File: src/rtl/div_flag_sched.sv
// Round-robin clock-enable scheduler: one programmable divider whose ticks are handed out as one-cycle per-channel flags.
// Optional tick-drop statistics are compiled in with `define DIV_SCHED_STAT_EN (adds stat_clr_i / drop_cnt_o).
module div_flag_sched #(
    parameter int NUM_CH    = 4,
    parameter int CNT_W     = 8,
    parameter int DEF_RATIO = 4,
    localparam int ID_W     = $clog2(NUM_CH)
) (
    input  logic              clk_i,
    input  logic              rst_i,
    input  logic              en_i,
    input  logic              cfg_valid_i,
    input  logic [CNT_W-1:0]  cfg_ratio_i,
    output logic              cfg_ready_o,
    input  logic [NUM_CH-1:0] req_i,
    output logic [NUM_CH-1:0] po_flag_o,
    output logic [ID_W-1:0]   gnt_id_o,
    output logic              busy_o
`ifdef DIV_SCHED_STAT_EN
    ,
    input  logic              stat_clr_i,
    output logic [15:0]       drop_cnt_o
`endif
);

    typedef enum logic {
        IDLE,
        RUN
    } state_t;

    state_t             state_q;
    logic [CNT_W-1:0]   ratio_q;
    logic [CNT_W-1:0]   pend_ratio_q;
    logic               pend_vld_q;
    logic [CNT_W-1:0]   div_cnt_q;
    logic [ID_W-1:0]    ptr_q;
    logic [NUM_CH-1:0]  po_flag_q;
    logic [ID_W-1:0]    gnt_id_q;

    logic [CNT_W-1:0]   ratio_eff;
    logic               tick;
    logic               cfg_fire;
    logic               gnt_found;
    logic [ID_W-1:0]    gnt_idx;
    logic [ID_W-1:0]    ptr_d;
    logic [NUM_CH-1:0]  po_flag_d;

    // Ratios 0 and 1 both collapse to a tick every cycle.
    assign ratio_eff   = (ratio_q == '0) ? CNT_W'(1) : ratio_q;
    assign tick        = (state_q == RUN) && en_i && (div_cnt_q == ratio_eff - CNT_W'(1));
    assign cfg_ready_o = ~pend_vld_q;
    assign cfg_fire    = cfg_valid_i && cfg_ready_o;

    always_comb begin
        int idx;
        int nxt;
        idx       = 0;
        nxt       = 0;
        gnt_found = 1'b0;
        gnt_idx   = '0;
        po_flag_d = '0;
        for (int k = 0; k < NUM_CH; k++) begin
            idx = (int'(ptr_q) + k) % NUM_CH;
            if (!gnt_found && req_i[idx[ID_W-1:0]]) begin
                gnt_found = 1'b1;
                gnt_idx   = idx[ID_W-1:0];
            end
        end
        nxt   = (int'(gnt_idx) + 1) % NUM_CH;
        ptr_d = nxt[ID_W-1:0];
        if (tick && gnt_found) begin
            po_flag_d[gnt_idx] = 1'b1;
        end
    end

    // A ratio accepted while running is parked until the next tick so the current period always completes.
    always_ff @(posedge clk_i) begin
        if (rst_i) begin
            state_q      <= IDLE;
            ratio_q      <= CNT_W'(DEF_RATIO);
            pend_ratio_q <= '0;
            pend_vld_q   <= 1'b0;
            div_cnt_q    <= '0;
            ptr_q        <= '0;
            po_flag_q    <= '0;
            gnt_id_q     <= '0;
        end else begin
            po_flag_q <= po_flag_d;
            if (tick && gnt_found) begin
                gnt_id_q <= gnt_idx;
                ptr_q    <= ptr_d;
            end
            case (state_q)
                IDLE: begin
                    div_cnt_q <= '0;
                    if (cfg_fire) begin
                        ratio_q <= cfg_ratio_i;
                    end
                    if (en_i) begin
                        state_q <= RUN;
                    end
                end
                RUN: begin
                    if (!en_i) begin
                        state_q    <= IDLE;
                        div_cnt_q  <= '0;
                        pend_vld_q <= 1'b0;
                        if (cfg_fire) begin
                            ratio_q <= cfg_ratio_i;
                        end else if (pend_vld_q) begin
                            ratio_q <= pend_ratio_q;
                        end
                    end else begin
                        if (tick) begin
                            div_cnt_q <= '0;
                            if (pend_vld_q) begin
                                ratio_q    <= pend_ratio_q;
                                pend_vld_q <= 1'b0;
                            end
                        end else begin
                            div_cnt_q <= div_cnt_q + CNT_W'(1);
                        end
                        if (cfg_fire) begin
                            pend_ratio_q <= cfg_ratio_i;
                            pend_vld_q   <= 1'b1;
                        end
                    end
                end
            endcase
        end
    end

    assign po_flag_o = po_flag_q;
    assign gnt_id_o  = gnt_id_q;
    assign busy_o    = (state_q == RUN);

`ifdef DIV_SCHED_STAT_EN
    logic [15:0] drop_cnt_q;

    // Counts ticks nobody asked for; clear wins over a same-cycle increment.
    always_ff @(posedge clk_i) begin
        if (rst_i || stat_clr_i) begin
            drop_cnt_q <= '0;
        end else if (tick && !gnt_found && (drop_cnt_q != 16'hFFFF)) begin
            drop_cnt_q <= drop_cnt_q + 16'd1;
        end
    end

    assign drop_cnt_o = drop_cnt_q;
`endif

endmodule

File: config.mk
export PLATFORM = asap7
export DESIGN_NAME = div_flag_sched
export DESIGN_NICKNAME = d
export VERILOG_FILES = /design/src/rtl/div_flag_sched.sv
export SDC_FILE = /design/constraint.sdc
export NUM_CORES = 1
export LEC_CHECK = 0
export BUFFER_PORTS_ARGS = -buffer_cell BUFx2_ASAP7_75t_R
export CAP_MARGIN = 20
export CORE_ASPECT_RATIO = 1.4
export CORE_MARGIN = 0.75
export CORE_UTILIZATION = 40
export CORNER = BC
export CTS_BUF_LIST = BUFx16f_ASAP7_75t_R
export CTS_CLUSTER_SIZE = 16
export DETAILED_ROUTE_END_ITERATION = 8
export GPL_ROUTABILITY_DRIVEN = 0
export GPL_TIMING_DRIVEN = 0
export PLACE_DENSITY = 0.56
export SYNTH_ARGS = -nofsm -noshare
export SYNTH_HDL_FRONTEND = slang
export SYNTH_SLANG_ARGS = --single-unit
File: constraint.sdc
# times in ps, capacitances in fF
create_clock -name clk_i -period 695 [get_ports clk_i]
set_input_delay 139 -clock clk_i [delete_from_list [all_inputs] [get_ports clk_i]]
set_output_delay 139 -clock clk_i [all_outputs]
set_load 2 [all_outputs]
==> Word-level counts from Yosys, hierarchy flattened <==
Index checks and enable logic that the tools add are counted.
{ "word_totals": {"register_bits": 34, "latchBits": 0, "ramBits": 0, "rom_bits": 0, "word_cells": 75, "n_memories": 0} }
{ "classes": {"add_sub_neg": 6, "multipliers": 0, "div": 0, "magnitude_cmp": 6, "n_eq_ne": 4, "shifts": 0, "muxes": 32, "bitwise_logic": 3, "reduce_logical": 16} }
{ "ops": {"columns": ["cell", "count"], "rows": [
  ["8-bit 2-to-1 mux", 8],
  ["8-bit one-hot mux with 2 select lines", 2],
  ["2-bit by 3-bit less-than comparator with 1-bit output (second input constant)", 5],
  ["1-bit 2-to-1 mux", 13],
  ["8-bit by 1-bit adder with 8-bit output (second input constant)", 1],
  ["1-bit binary-select mux with 2-bit select", 4],
  ["8-bit equality test", 1],
  ["1-bit logical AND", 8],
  ["8-bit zero test", 1],
  ["2-bit 2-to-1 mux", 4],
  ["8-bit by 1-bit subtractor with 8-bit output (second input constant)", 1],
  ["2-bit by 1-bit adder with 2-bit output (second input constant)", 2],
  ["2-bit adder (second input constant)", 2],
  ["2-bit AND reduction", 2],
  ["1-bit zero test", 3],
  ["3-bit by 1-bit != test with 1-bit output (second input constant)", 1],
  ["3-bit by 2-bit != test with 1-bit output (second input constant)", 1],
  ["1-bit inverter", 3],
  ["3-bit AND reduction", 1],
  ["1-bit demux with 2-bit select", 1],
  ["2-bit by 1-bit greater-or-equal comparator with 1-bit output (second input constant)", 1],
  ["2-bit != test (second input constant)", 1],
  ["2-bit OR reduction", 1]
]} }

==> Logic depth before layout (Yosys ltp) <==
Gate-level depths: netlist of the first run.
{ "logic_depth": {"word_depth": 16, "depth_mapped": 8, "mapped_depth_nobuf": 7} }

==> Least setup slack after synthesis of the first run <==
No wires, ideal clock.
{ "synth_path": {"path_kind": "input port to flip-flop", "start": "in cfg_valid_i", "end": "reg pend_ratio_q[3]", "arrival_time_ps": 249.6, "required_ps": 679.8, "setup_slack_ps": 430.2, "path_stages": 7, "path_buffers": 2, "cell_sequence": "AND2x2 -> INVx1 -> OR2x2 -> BUFx2 -> BUFx2 -> NAND2x1 -> OA211x2"} }
{ "synth_via": {"elab_chain_cells": 2} }
{ "synth_lines": {"columns": ["element", "line_no", "source"], "rows": [
  ["start: declaration", "12", "input logic cfg_valid_i,"],
  ["1-bit logical AND", "52", "assign cfg_fire = cfg_valid_i && cfg_ready_o;"],
  ["3-bit AND reduction (no source line)", null, null],
  ["end signal: assignment", "124", "pend_ratio_q <= cfg_ratio_i;"],
  ["end: declaration", "33", "logic [CNT_W-1:0] pend_ratio_q;"]
]} }
Every way passes these cells.
A chain may end at the register's enable or synchronous reset.

==> Final worst setup path of the first run <==
{ "layout_path": {"start": "reg state_q (netlist: busy_o)", "end": "out busy_o"} }
{ "layout_rtl": {"columns": ["element", "line_no", "source"], "rows": [
  ["start: declaration", "31", "state_t state_q;"],
  ["start signal: assignment", "79", "state_q <= IDLE;"],
  ["start signal: assignment", "100", "state_q <= RUN;"],
  ["start signal: assignment", "105", "state_q <= IDLE;"],
  ["end: declaration", "18", "output logic busy_o"]
]} }
No word-level cell between the ends.

==> results summary, run 1 <==
The number of maximum-capacitance constraint violations is 0. The die span in y is between 10 and 15 um. The sequential element share of the synthesized area is 32.5%. The worst setup path is launched from a flip-flop.

The row count is 38. The insertion delay of the later-clocked pin in the worst-skew pair is 32 ps. The placeable core region is about 75 um2. The signal arrival time at the worst endpoint is 113 ps. Setup repair after global routing left no endpoint under its margin. The average instance in the mapped netlist occupies 0.130 um2.

The post-synthesis cell type with the largest combined area is DFFHQNx1_ASAP7_75t_R. The number of buffers added to fix hold violations after cts came out at 0. The half-perimeter wire length of the detailed placement result is approximately 410 um.

The clock-pin slew on the worst setup and hold paths came out at 8 ps. The critical path class is reg2out. For flop-to-flop paths, the worst setup slack is roughly 450 ps. The count of distinct cell types in the synthesized netlist came out at 34.

The final-report max-slew violation count came out at 0. The length of routed M4 wiring came out at 24 um. The count of antenna diodes in the layout is 0. The fraction of layout cells with a size suffix above 1 is 45.1%.

The die outline width is 8.88 um. The highest attainable clock frequency came out at slightly below 4 GHz. The number of I/O pins came out at 24.

The total setup violations reported at the end of the flow is 0. In this run, the number of DRC markers left after iteration 0 of detailed routing was 27. The wire length of the first global-routing pass is ~900 um. Summing every instance area after synthesis gives 30.5 um2. In the final design database the tool counted 280 nets.

Wires add up to 528 um. Summed over all layers, the global routing overflow is 0. The H-tree was split into 2 levels.

The tree is rooted in a BUFx16f_ASAP7_75t_R. After synthesis, the largest area contributor takes up 32.5% of total cell area. The leakage power came out at 0.0231 uW.

The final critical path time including I/O delays and setup came out at 252 ps. The final core utilization is ~48%. Using the TritonRoute via totals, the vias-per-cell ratio works out to just over 6. The cell count after synthesis came out at roughly 230. After clock tree synthesis, the repair step resized 0 gates. The run finished with clean final reports. The maximum ir drop on the vdd rail is 2.12 mV. The effective utilization at floorplan came out at 40.5%.

For this design, the sink count on the clock tree is 34. The floorplan step defined a die boundary enclosing 105 um2. The detailed-route via count is 2076.

The number of buffers created by CTS came out at 5. The area growth from synthesis to layout is 18.3%. After synthesis, the share of flip-flops with an asynchronous set or reset is 0%. TritonCTS built the clock tree. The routed wire length per instance is 1.55 um. For this run, the number of Yosys warnings is 1. Of all nets on the critical path, the largest fanout is 4. The hold violation total from the final report was 0. The amount of wire on M3 after detailed routing is 269 um. The detail route stage leaves a number of antenna-violating nets equal to 0. After synthesis, the cell types taking the most area are DFFHQNx1_ASAP7_75t_R 33%, OA211x2_ASAP7_75t_R 8.4%, NAND2x1_ASAP7_75t_R 7.7%, XNOR2x2_ASAP7_75t_R 5.3%, AOI221x1_ASAP7_75t_R 4.7%. The leading register cell type out of synthesis is DFFHQNx1_ASAP7_75t_R.

The count of port buffers added during placement came out at 23. After detailed routing, the number of remaining DRC violations is 0. The worst slew slack as a fraction of its limit is 84.6%.

The clock skew is 1.84 ps. Counting flops and latches in the post-synthesis netlist gives 34. Entering global routing, the biggest net connects 11 pins. The number of global-route vias before repair is 2077. The required time at the worst-slack endpoint is 556 ps. In this run the power density over the cells is 6180 nW/um2. The worst setup path is captured at a primary output. The setup TNS after final layout is 0 ps.

The path class of the lowest-slack min-delay path is reg2reg. Post-CTS timing repair inserted 0 buffers for setup. The maximum clock path buffer count came out at 2. The pin slew with the least headroom to its limit came out at about 49 ps.

The detailed-routing wirelength on M2 is 216 um. The number of nets in the synthesized netlist is 250. Across every metal layer, demand over resource in global routing totals 6.89%. The number of iterations in the first detailed-routing pass is 4. The post-route fraction of the period consumed by the critical path came out at 36.2%.
==> final cells by class <==
class	count	area, um2
Tap cell	76	2.22
Sequential cell	34	9.91
Multi-Input combinational cell	158	17.9
Timing Repair Buffer	23	1.68
Clock inverter	2	0.0875
Fill cell	410	39.3
Clock buffer	5	1.60
Inverter	26	1.14
Buffer	16	1.49
==> cells in the mapped netlist (2+ instances only) <==
library cell	number
XNOR2x2_ASAP7_75t_R	10
AND4x2_ASAP7_75t_R	7
NAND2x1_ASAP7_75t_R	27
XOR2x2_ASAP7_75t_R	3
AND2x2_ASAP7_75t_R	10
OAI21x1_ASAP7_75t_R	4
AND3x1_ASAP7_75t_R	13
BUFx2_ASAP7_75t_R	10
OA21x2_ASAP7_75t_R	7
OA211x2_ASAP7_75t_R	22
AOI221x1_ASAP7_75t_R	7
DFFHQNx1_ASAP7_75t_R	34
OR3x1_ASAP7_75t_R	5
NAND3x1_ASAP7_75t_R	2
OR4x2_ASAP7_75t_R	4
AND5x2_ASAP7_75t_R	2
BUFx3_ASAP7_75t_R	3
INVx1_ASAP7_75t_R	26
BUFx8_ASAP7_75t_R	2
OR2x2_ASAP7_75t_R	6
NOR2x1_ASAP7_75t_R	4
AND4x1_ASAP7_75t_R	3
AO21x1_ASAP7_75t_R	12
==> report_power, final <==
group / leakage [uW] / internal (uW) / switching, uW
sequential: 0.00554 / 78.7 / 2.36
clock: 0.00166 / 65.9 / 30.3
combinational: 0.0159 / 23.7 / 22.0
total: 0.0231 / 168 / 54.6
==> critical path: stages, from the launching register on <==
cell	delay [ps]
DFFHQNx1_ASAP7_75t_R	43
INVx1_ASAP7_75t_R	19
BUFx2_ASAP7_75t_R	19
==> worst paths after layout <==
path	from	end	depth (start not counted)
setup / recovery	busy_o$_SDFF_PP0_	busy_o	2
hold / removal	div_cnt_q[5]$_SDFF_PP0_	div_cnt_q[5]$_SDFF_PP0_	2
setup reg to reg	ratio_q[4]$_SDFFE_PP0P_	po_flag_o[3]$_SDFF_PP0_	7
hold reg to reg	div_cnt_q[5]$_SDFF_PP0_	div_cnt_q[5]$_SDFF_PP0_	2
==> placed cells by master (no fill, tap or decap), types with 5 or more instances in the layout <==
cell and n:
OR2x2_ASAP7_75t_R 6, NAND2x1_ASAP7_75t_R 27, XNOR2x2_ASAP7_75t_R 10, AND2x2_ASAP7_75t_R 10, BUFx16f_ASAP7_75t_R 5, INVx1_ASAP7_75t_R 28
AND4x2_ASAP7_75t_R 7, DFFHQNx1_ASAP7_75t_R 34, OR3x1_ASAP7_75t_R 5, BUFx2_ASAP7_75t_R 33, OA21x2_ASAP7_75t_R 7, AOI221x1_ASAP7_75t_R 7
AO21x1_ASAP7_75t_R 12, AND3x1_ASAP7_75t_R 13, OA211x2_ASAP7_75t_R 22
==> cells by family after synthesis <==
logic type | after synthesis | synth area share [%]
compound gates | 57 | 23.1
simple gates | 88 | 28.9
xor+xnor | 13 | 6.84
flops | 34 | 32.5
buf+inv | 42 | 8.61
==> registers in the layout, indices dropped and copies added, names as in the netlist <==
name	count
busy_o	1
ptr_q	2
div_cnt_q	8
pend_ratio_q	8
gnt_id_o	2
po_flag_o	4
pend_vld_q	1
ratio_q	8
==> per-stage QoR <==
step	hold WS (ps)	std cells	area [um2]	setup WS (ps)	total power, uW
after detailed placement	50.0	333	34.4	411	128
after global placement	49.9	333	34.4	410	128
final	50.4	340	36.1	443	223
after global routing	52.9	340	36.1	438	229
after CTS	50.7	340	36.1	442	224
after floorplan	48.3	234	30.5	430	121
==> routing by layer <==
| metal | up-vias | share of wire (%) | track usage, % |
|---|---|---|---|
| M1 | 878 | - | - |
| M2 | 1116 | 41 | 14.2 |
| M3 | 65 | 51 | 14.5 |
| M4 | 17 | 4.5 | 2.27 |
| M5 | 0 | 3.2 | 2.62 |
| M6 | 0 | 0 | 0 |
| M7 | - | 0 | 0 |
Power figures use the tool's default switching activity.
==> inputs of run 2 (changes only) <==
Settings changed: PLACE_DENSITY 0.56 to 0.58.
Clock period 695 ps to 230 ps, I/O delays scaled along.
==> results summary, run 2 (synthesized netlist as in run 1, its figures left out) <==
The number of buffer and inverter instances along the worst setup path is 2 (unchanged). The critical hold path startpoint is en_i (was div_cnt_q[5]$_SDFF_PP0_). The placeable core region is 75.3 um2 (unchanged). After layout, the worst path uses 103% of the clock period. The worst slack at placement is -18.4 ps (was 411 ps). The proportion of total power due to net switching came out at 24.7% (was 24.5%). The per-cell via count in the routed design was 6.16 (was 6.11). The clock tree root buffer cell is BUFx16f_ASAP7_75t_R (unchanged).

The capture instance of the worst register-to-register path is ptr_q[1]$_SDFFE_PP0P_ (was po_flag_o[3]$_SDFF_PP0_). The number of iterations in the first detailed-routing pass is 4 (unchanged). The worst path setup slack after routing is -6.35 ps (was 443 ps). The die span in y is 11.8 um (unchanged).

The clock skew came out at 2.08 ps (was 1.84 ps). The required time at the worst-slack endpoint came out at 256 ps (was 556 ps). The CTS H-tree depth is 2 (unchanged).

The final-report max-slew violation count came to 0 (unchanged). Derived from the worst setup path, the maximum achievable clock frequency is 4.23 GHz. The number of I/O pins came out at 24 (unchanged). The category of the worst setup path capture point is a flip-flop (was primary output). The worst reg2reg path startpoint is ratio_q[0]$_SDFFE_PP0P_ (was ratio_q[4]$_SDFFE_PP0P_). The critical path capture point is ptr_q[1]$_SDFFE_PP0P_ (was busy_o). The post-synthesis to final-layout area growth came to 22.3% (was 18.3%). The final critical path time including I/O delays and setup came out at about 240 ps. The number of routed nets with antenna violations came out at 0 (unchanged). The maximum fanout along the worst path is 8 (was 4). The total congestion overflow came out at 0 (unchanged). The clock power share is 42.7% (was 43.2%). The initial DRC count is 46 (was 27).

The worst-case register-to-register setup slack came to -6 ps (was 446 ps). Setup repair after global routing missed its margin: yes (was no). The count of antenna diodes in the layout came out at 0 (unchanged). The hold violation total from the final report is 0 (unchanged). The total setup violations reported at the end of the flow is 9 (was 0).

The setup TNS after final layout came out at -21.7 ps (was 0 ps). The final net count is 291 (was 280). The checks that failed: setup timing. The internal power is 515 uW (was 168 uW). The worst slew slack as a fraction of its limit is 84.8% (was 84.6%). The routed wire length came to 557 um (was 528 um).

The full die area is 105 um2 (unchanged). The cell count of the worst reg-to-reg path came out at 9 (was 7). The fraction of power consumed by sequential logic is 35.8% (was 36.4%). The leakage power came out at 0.0248 uW (was 0.0231 uW). Commonest cells after routing, fill and taps aside: 32 x BUFx2_ASAP7_75t_R, 32 x DFFHQNx1_ASAP7_75t_R, 28 x INVx1_ASAP7_75t_R (was 34 x DFFHQNx1_ASAP7_75t_R, 33 x BUFx2_ASAP7_75t_R, 28 x INVx1_ASAP7_75t_R). The die outline width is 8.88 um (unchanged). Sequence of cells on the critical path: BUFx8, NAND3x1, OR3x1, AND4x1, OA211x2, AND5x2, BUFx6f, NAND2x1, OA211x2 (was INVx1, BUFx2). The startpoint type of the worst setup path was a flip-flop (unchanged). The maximum ir drop on the vdd rail was 5.70 mV (was 2.12 mV).

The row count is 38 (unchanged). The cell count along the critical path came out at 9 (was 2). The post-detailed-placement cell area came out at 34.5 um2 (was 34.4 um2). The number of buffers added to fix hold violations after cts is 0 (unchanged). The total global routing track utilization came out at 7.09% (was 6.89%).

The design area is 37.3 um2 (was 36.1 um2). The net switching power figure is 169 uW (was 54.6 uW). The path class of the lowest-slack min-delay path is in2reg (was reg2reg). The combinational share of power came out at 21.5% (was 20.5%).

The final routed DRC violation total was 0 (unchanged). The power density of the placed cells came to 18300 nW/um2 (was 6180 nW/um2). The clock-pin slew on the worst setup and hold paths is 8 ps (about the same). The number of buffers created by CTS came out at 5 (unchanged). Result of the run: complete, but fails checks (was completed). The routed wire length per instance is 1.59 um (was 1.55 um). The pin slew with the least headroom to its limit is 48.8 ps (was 49.3 ps). The number of clock sinks came out at 34 (unchanged). The largest delay contributor family on the critical path was simple AND/OR/NAND/NOR gates (was flip-flops). The pin count of the biggest net entering global routing came out at 11 (unchanged).

The CTS tree is done (unchanged). The cell type of the slowest stage on the worst timing path was AND5x2_ASAP7_75t_R (was DFFHQNx1_ASAP7_75t_R). The count of port buffers added during placement is 23 (unchanged). The maximum clock path buffer count is 2 (unchanged). The half-perimeter wire length of the detailed placement result was 401 um (was 406 um).

The most prevalent standard cell on the critical path is OA211x2_ASAP7_75t_R. The longest individual stage delay on the worst path is 36 ps (was 43 ps). The number of maximum-capacitance constraint violations is 0 (unchanged).

The critical path class is reg2reg (was reg2out). Top flop regs: div_cnt_q: 8 flops, pend_ratio_q: 8 flops, ratio_q: 8 flops (unchanged). The effective utilization at floorplan came out at 40.5% (unchanged). The insertion delay of the later-clocked pin in the worst-skew pair is 32 ps (about the same). The fraction of layout cells with a size suffix above 1 is 48.7% (was 45.1%).

The wire length of the first global-routing pass is 934 um (was 902 um). The origin of the worst setup path is ratio_q[0]$_SDFFE_PP0P_ (was busy_o$_SDFF_PP0_). The number of global-route vias before repair was 2111 (was 2077). The signal arrival time at the worst endpoint is 263 ps (was 113 ps). The detailed-route via count is 2162 (was 2076).
-- run 2: cell type report --
class / instances / area, um2
clock inverter: 2 / 0.0875
fill: 428 / 38.1
tap: 76 / 2.22
clock buffer: 5 / 1.60
timing repair buffer: 35 / 2.78
multi-input combinational: 158 / 18.2
inverter: 26 / 1.14
buffer: 15 / 1.36
sequential: 34 / 9.94
-- run 2: worst min-delay path by stage --
stage               cells after the start  slack, ps                       to
global route                            2         32        busy_o$_SDFF_PP0_
detailed placement                      2         50  div_cnt_q[5]$_SDFF_PP0_
global placement                        2         50  div_cnt_q[5]$_SDFF_PP0_
CTS                                     2         31        busy_o$_SDFF_PP0_
finish                                  2         32        busy_o$_SDFF_PP0_
floorplan                               2         48  div_cnt_q[5]$_SDFF_PP0_
-- run 2: power groups by stage --
stage,combinational (uW),sequential [uW],clock [uW]
global route,153,245,302
detailed placement,140,250,0
finish,147,245,292
global placement,140,250,0
floorplan,120,249,0
CTS,148,245,296
-- run 2: what timing repair did --
action | CTS | global route
setup buffers | 9 | 3
setup endpoints to repair | 25 | 16
gates resized for setup | 6 | 0
gates cloned | 0 | 0
pin swaps | 8 | 10
-- run 2: worst register-to-register path, stage delays in order (launching register included) --
cell and delay (ps):
DFFHQNx1_ASAP7_75t_R 34, BUFx8_ASAP7_75t_R 22, NAND3x1_ASAP7_75t_R 28, OR3x1_ASAP7_75t_R 18
AND4x1_ASAP7_75t_R 22, OA211x2_ASAP7_75t_R 24, AND5x2_ASAP7_75t_R 36, BUFx6f_ASAP7_75t_R 17
NAND2x1_ASAP7_75t_R 7, OA211x2_ASAP7_75t_R 24
-- run 2: per-stage QoR --
step	total power [uW]	instances	hold slack [ps]	util, %
5_1_grt	701	351	32.4	49.5
4_1_cts	689	349	31.4	49.3
3_5_place_dp	389	333	49.9	45.7
6_report	684	351	32.1	49.5
3_3_place_gp	389	333	50.0	45.7
2_1_floorplan	369	234	48.3	-
-- run 2: metal layers --
metal	global-route usage [%]	vias up	wire length, um
M3	15.2	71	291
M6	0	0	0
M5	2.74	0	18
M7	0	-	0
M1	-	899	-
M4	2.11	18	29
M2	14.4	1174	218
==> inputs of run 3 (changes only) <==
Settings changed: CORE_ASPECT_RATIO 1.4 to 0.5.
==> results summary, run 3 (synthesized netlist as in run 1, its figures left out) <==
The full die area is 106 um2 (was 105 um2). The number of I/O pins came out at 24 (unchanged). The worst slack at placement came to -16.6 ps (was -18.4 ps). The initial DRC count is 38 (was 46). The post-synthesis to final-layout area growth came out at 21.7% (was 22.3%). The proportion of total power due to net switching came to 24.9% (was 24.7%). The post-route non-filler standard cell count is 323 (was 351).

The internal power was 558 uW (was 515 uW). The fraction of power consumed by sequential logic is 32.9% (was 35.8%). The cell type of the slowest stage on the worst timing path is AND5x2_ASAP7_75t_R (unchanged). The combinational share of power is 20.6% (was 21.5%).

The CTS H-tree depth came out at 2 (unchanged). The per-cell via count in the routed design came to 6.96 (was 6.16). The die outline width is 13.8 um (was 8.88 um).

The worst path setup slack after routing is -6.87 ps (was -6.35 ps). The pin count of the biggest net entering global routing was 12 (was 11). The die span in y is 7.67 um (was 11.8 um).

The routed wire length per instance came out at 1.83 um (was 1.59 um). The post-detailed-placement cell area is 33.5 um2 (was 34.5 um2). The end point of the worst hold path is busy_o$_SDFF_PP0_ (unchanged). The signal arrival time at the worst endpoint came out at 259 ps (was 263 ps).

The category of the worst setup path capture point is a flip-flop (unchanged). The clock-pin slew on the worst setup and hold paths was 8 ps (about the same). The number of cells on the worst hold path is 2 (unchanged). The longest individual stage delay on the worst path came to 38 ps (was 36 ps).

The most prevalent standard cell on the critical path was AND5x2_ASAP7_75t_R (was OA211x2_ASAP7_75t_R). The final critical path time including I/O delays and setup was 237 ps (was 236 ps). The path class of the lowest-slack min-delay path is in2reg (unchanged). The cell count of the worst reg-to-reg path is 8 (was 9). The amount of wire on M3 after detailed routing came to 279 um (was 291 um). The uppermost signal routing layer after detailed routing is M5 (unchanged). The clock power share is 46.5% (was 42.7%).

The pin slew with the least headroom to its limit is 48.1 ps (was 48.8 ps). The required time at the worst-slack endpoint was 252 ps (was 256 ps). The number of instances in the placed design came out at 301 (was 333).

The final net count was 294 (was 291). The highest attainable clock frequency is 4.22 GHz (was 4.23 GHz). Sequence of cells on the critical path: BUFx3, AND5x2, AO21x1, AND3x1, OA21x2, AND5x2, BUFx6f, AND4x2 (was BUFx8, NAND3x1, OR3x1, AND4x1, OA211x2, AND5x2, BUFx6f, NAND2x1, OA211x2). The length of routed M4 wiring is 40 um (was 29 um).

The wire length of the first global-routing pass is 953 um (was 934 um). The hold violation total from the final report was 0 (unchanged). The fraction of layout cells with a size suffix above 1 is 50.9% (was 48.7%). The half-perimeter wire length of the detailed placement result came to 410 um (was 401 um). Top flop regs: div_cnt_q: 8 flops, pend_ratio_q: 8 flops, ratio_q: 8 flops (unchanged). The design area is 37.1 um2 (was 37.3 um2).

The clock skew is 1.73 ps (was 2.08 ps). The insertion delay of the later-clocked pin in the worst-skew pair came out at 32 ps (about the same). The detailed-routing wirelength on M2 is 259 um (was 218 um). The post-route worst hold slack came out at 33.7 ps (was 32.1 ps).

The critical path class is reg2reg (unchanged). The startpoint type of the worst setup path was a flip-flop (unchanged). The count of antenna diodes in the layout was 0 (unchanged). The number of global-route vias before repair is 2093 (was 2111). The CTS tree is done (unchanged). The final-report max-slew violation count came out at 0 (unchanged). The placeable core region came out at 73.1 um2 (was 75.3 um2). The capture instance of the worst register-to-register path is po_flag_o[0]$_SDFF_PP0_ (was ptr_q[1]$_SDFFE_PP0P_). The number of buffers created by CTS came to 5 (unchanged). The total congestion overflow is 0 (unchanged). The worst slew slack as a fraction of its limit was 85.0% (was 84.8%). The worst-case register-to-register setup slack came out at -7 ps (was -6 ps). Commonest cells after routing, fill and taps aside: 32 x BUFx2_ASAP7_75t_R, 32 x DFFHQNx1_ASAP7_75t_R, 27 x NAND2x1_ASAP7_75t_R (was 32 x BUFx2_ASAP7_75t_R, 32 x DFFHQNx1_ASAP7_75t_R, 28 x INVx1_ASAP7_75t_R). The number of routed nets with antenna violations is 0 (unchanged).

Result of the run: complete, but fails checks (unchanged). The row count is 22 (was 38). Setup repair after global routing missed its margin: yes (unchanged). The number of buffers added to fix hold violations after cts is 0 (unchanged).

The clock tree root buffer cell was BUFx16f_ASAP7_75t_R (unchanged). Violations in the final reports: setup timing (unchanged). The maximum fanout along the worst path is 7 (was 8). The post-route fraction of the period consumed by the critical path was 103% (about the same). The maximum clock path buffer count was 2 (unchanged). The power density of the placed cells is 20000 nW/um2 (was 18300 nW/um2). The total global routing track utilization came out at 7.11% (was 7.09%).

The count of port buffers added during placement is 23 (unchanged). The critical hold path startpoint is en_i (unchanged). The number of maximum-capacitance constraint violations is 0 (unchanged).

The number of iterations in the first detailed-routing pass is 4 (unchanged). The net switching power figure is 185 uW (was 169 uW). The final routed DRC violation total came out at 0 (unchanged). The routed wire length came out at 592 um (was 557 um). The detailed-route via count is 2247 (was 2162). The leakage power was 0.0256 uW (was 0.0248 uW). The worst reg2reg path startpoint was ratio_q[3]$_SDFFE_PP0P_ (was ratio_q[0]$_SDFFE_PP0P_). The number of clock sinks is 34 (unchanged). The maximum ir drop on the vdd rail was 7.07 mV (was 5.70 mV). The total setup violations reported at the end of the flow came out at 15 (was 9). The effective utilization at floorplan is 41.7% (was 40.5%).
==> run 3: cell count changes in the layout (fill, tap and decap cells not counted), sizes merged <==
cell,change
BUF,+4
==> run 3: cell type report <==
class,count,area (um2)
tap,44,1.28
inverter,26,1.14
multi-input combinational,158,18.3
buffer,15,1.36
sequential,34,9.94
clock inverter,2,0.117
timing repair buffer,38,3.05
clock buffer,6,1.92
fill,362,36.0
==> run 3: worst max-delay path: cells and delay by family, from the launching register on <==
family / cells / cell delay, ps
AOI/OAI and AO/OA: 2 / 38
buffers and inverters: 2 / 34
DFF: 1 / 35
and+or+nand+nor: 4 / 117
==> run 3: how the worst max path moves through the flow <==
stage                                       start                       to  slack [ps]  cells past startpoint
after floorplan           ratio_q[4]$_SDFFE_PP0P_  po_flag_o[3]$_SDFF_PP0_          -5                      7
after global placement    ratio_q[5]$_SDFFE_PP0P_  po_flag_o[3]$_SDFF_PP0_         -17                      7
after detailed placement  ratio_q[5]$_SDFFE_PP0P_  po_flag_o[3]$_SDFF_PP0_         -17                      7
after CTS                 ratio_q[6]$_SDFFE_PP0P_    ptr_q[1]$_SDFFE_PP0P_          -8                      9
after global routing      ratio_q[3]$_SDFFE_PP0P_  po_flag_o[0]$_SDFF_PP0_         -10                      8
final                     ratio_q[3]$_SDFFE_PP0P_  po_flag_o[0]$_SDFF_PP0_          -7                      8
==> run 3: metrics by stage <==
stage	util, %	power, uW	setup TNS [ps]
4_1_cts	50.0	740	-43.9
3_5_place_dp	45.8	389	-213
3_3_place_gp	45.8	388	-205
5_1_grt	50.7	761	-120
2_1_floorplan	-	369	-12.6
6_report	50.7	742	-52.7
==> run 3: power groups by stage <==
stage	Combinational, uW	Clock (uW)	Sequential (uW)
finish	153	345	244
global route	159	358	244
CTS	148	348	245
detailed placement	140	0	249
global placement	139	0	249
floorplan	120	0	249
==> run 3: what timing repair did <==
item	CTS	global route
resized for setup	7	2
pin swaps	14	14
cloned	0	0
setup buffers	9	6
setup endpoints to repair	25	20
==> run 3: per-layer routing <==
layer | vias to the layer above | track usage [%]
M1 | 905 | -
M5 | 0 | 1.95
M7 | - | 0
M2 | 1231 | 15.9
M3 | 90 | 13.8
M6 | 0 | 0
M4 | 21 | 2.95
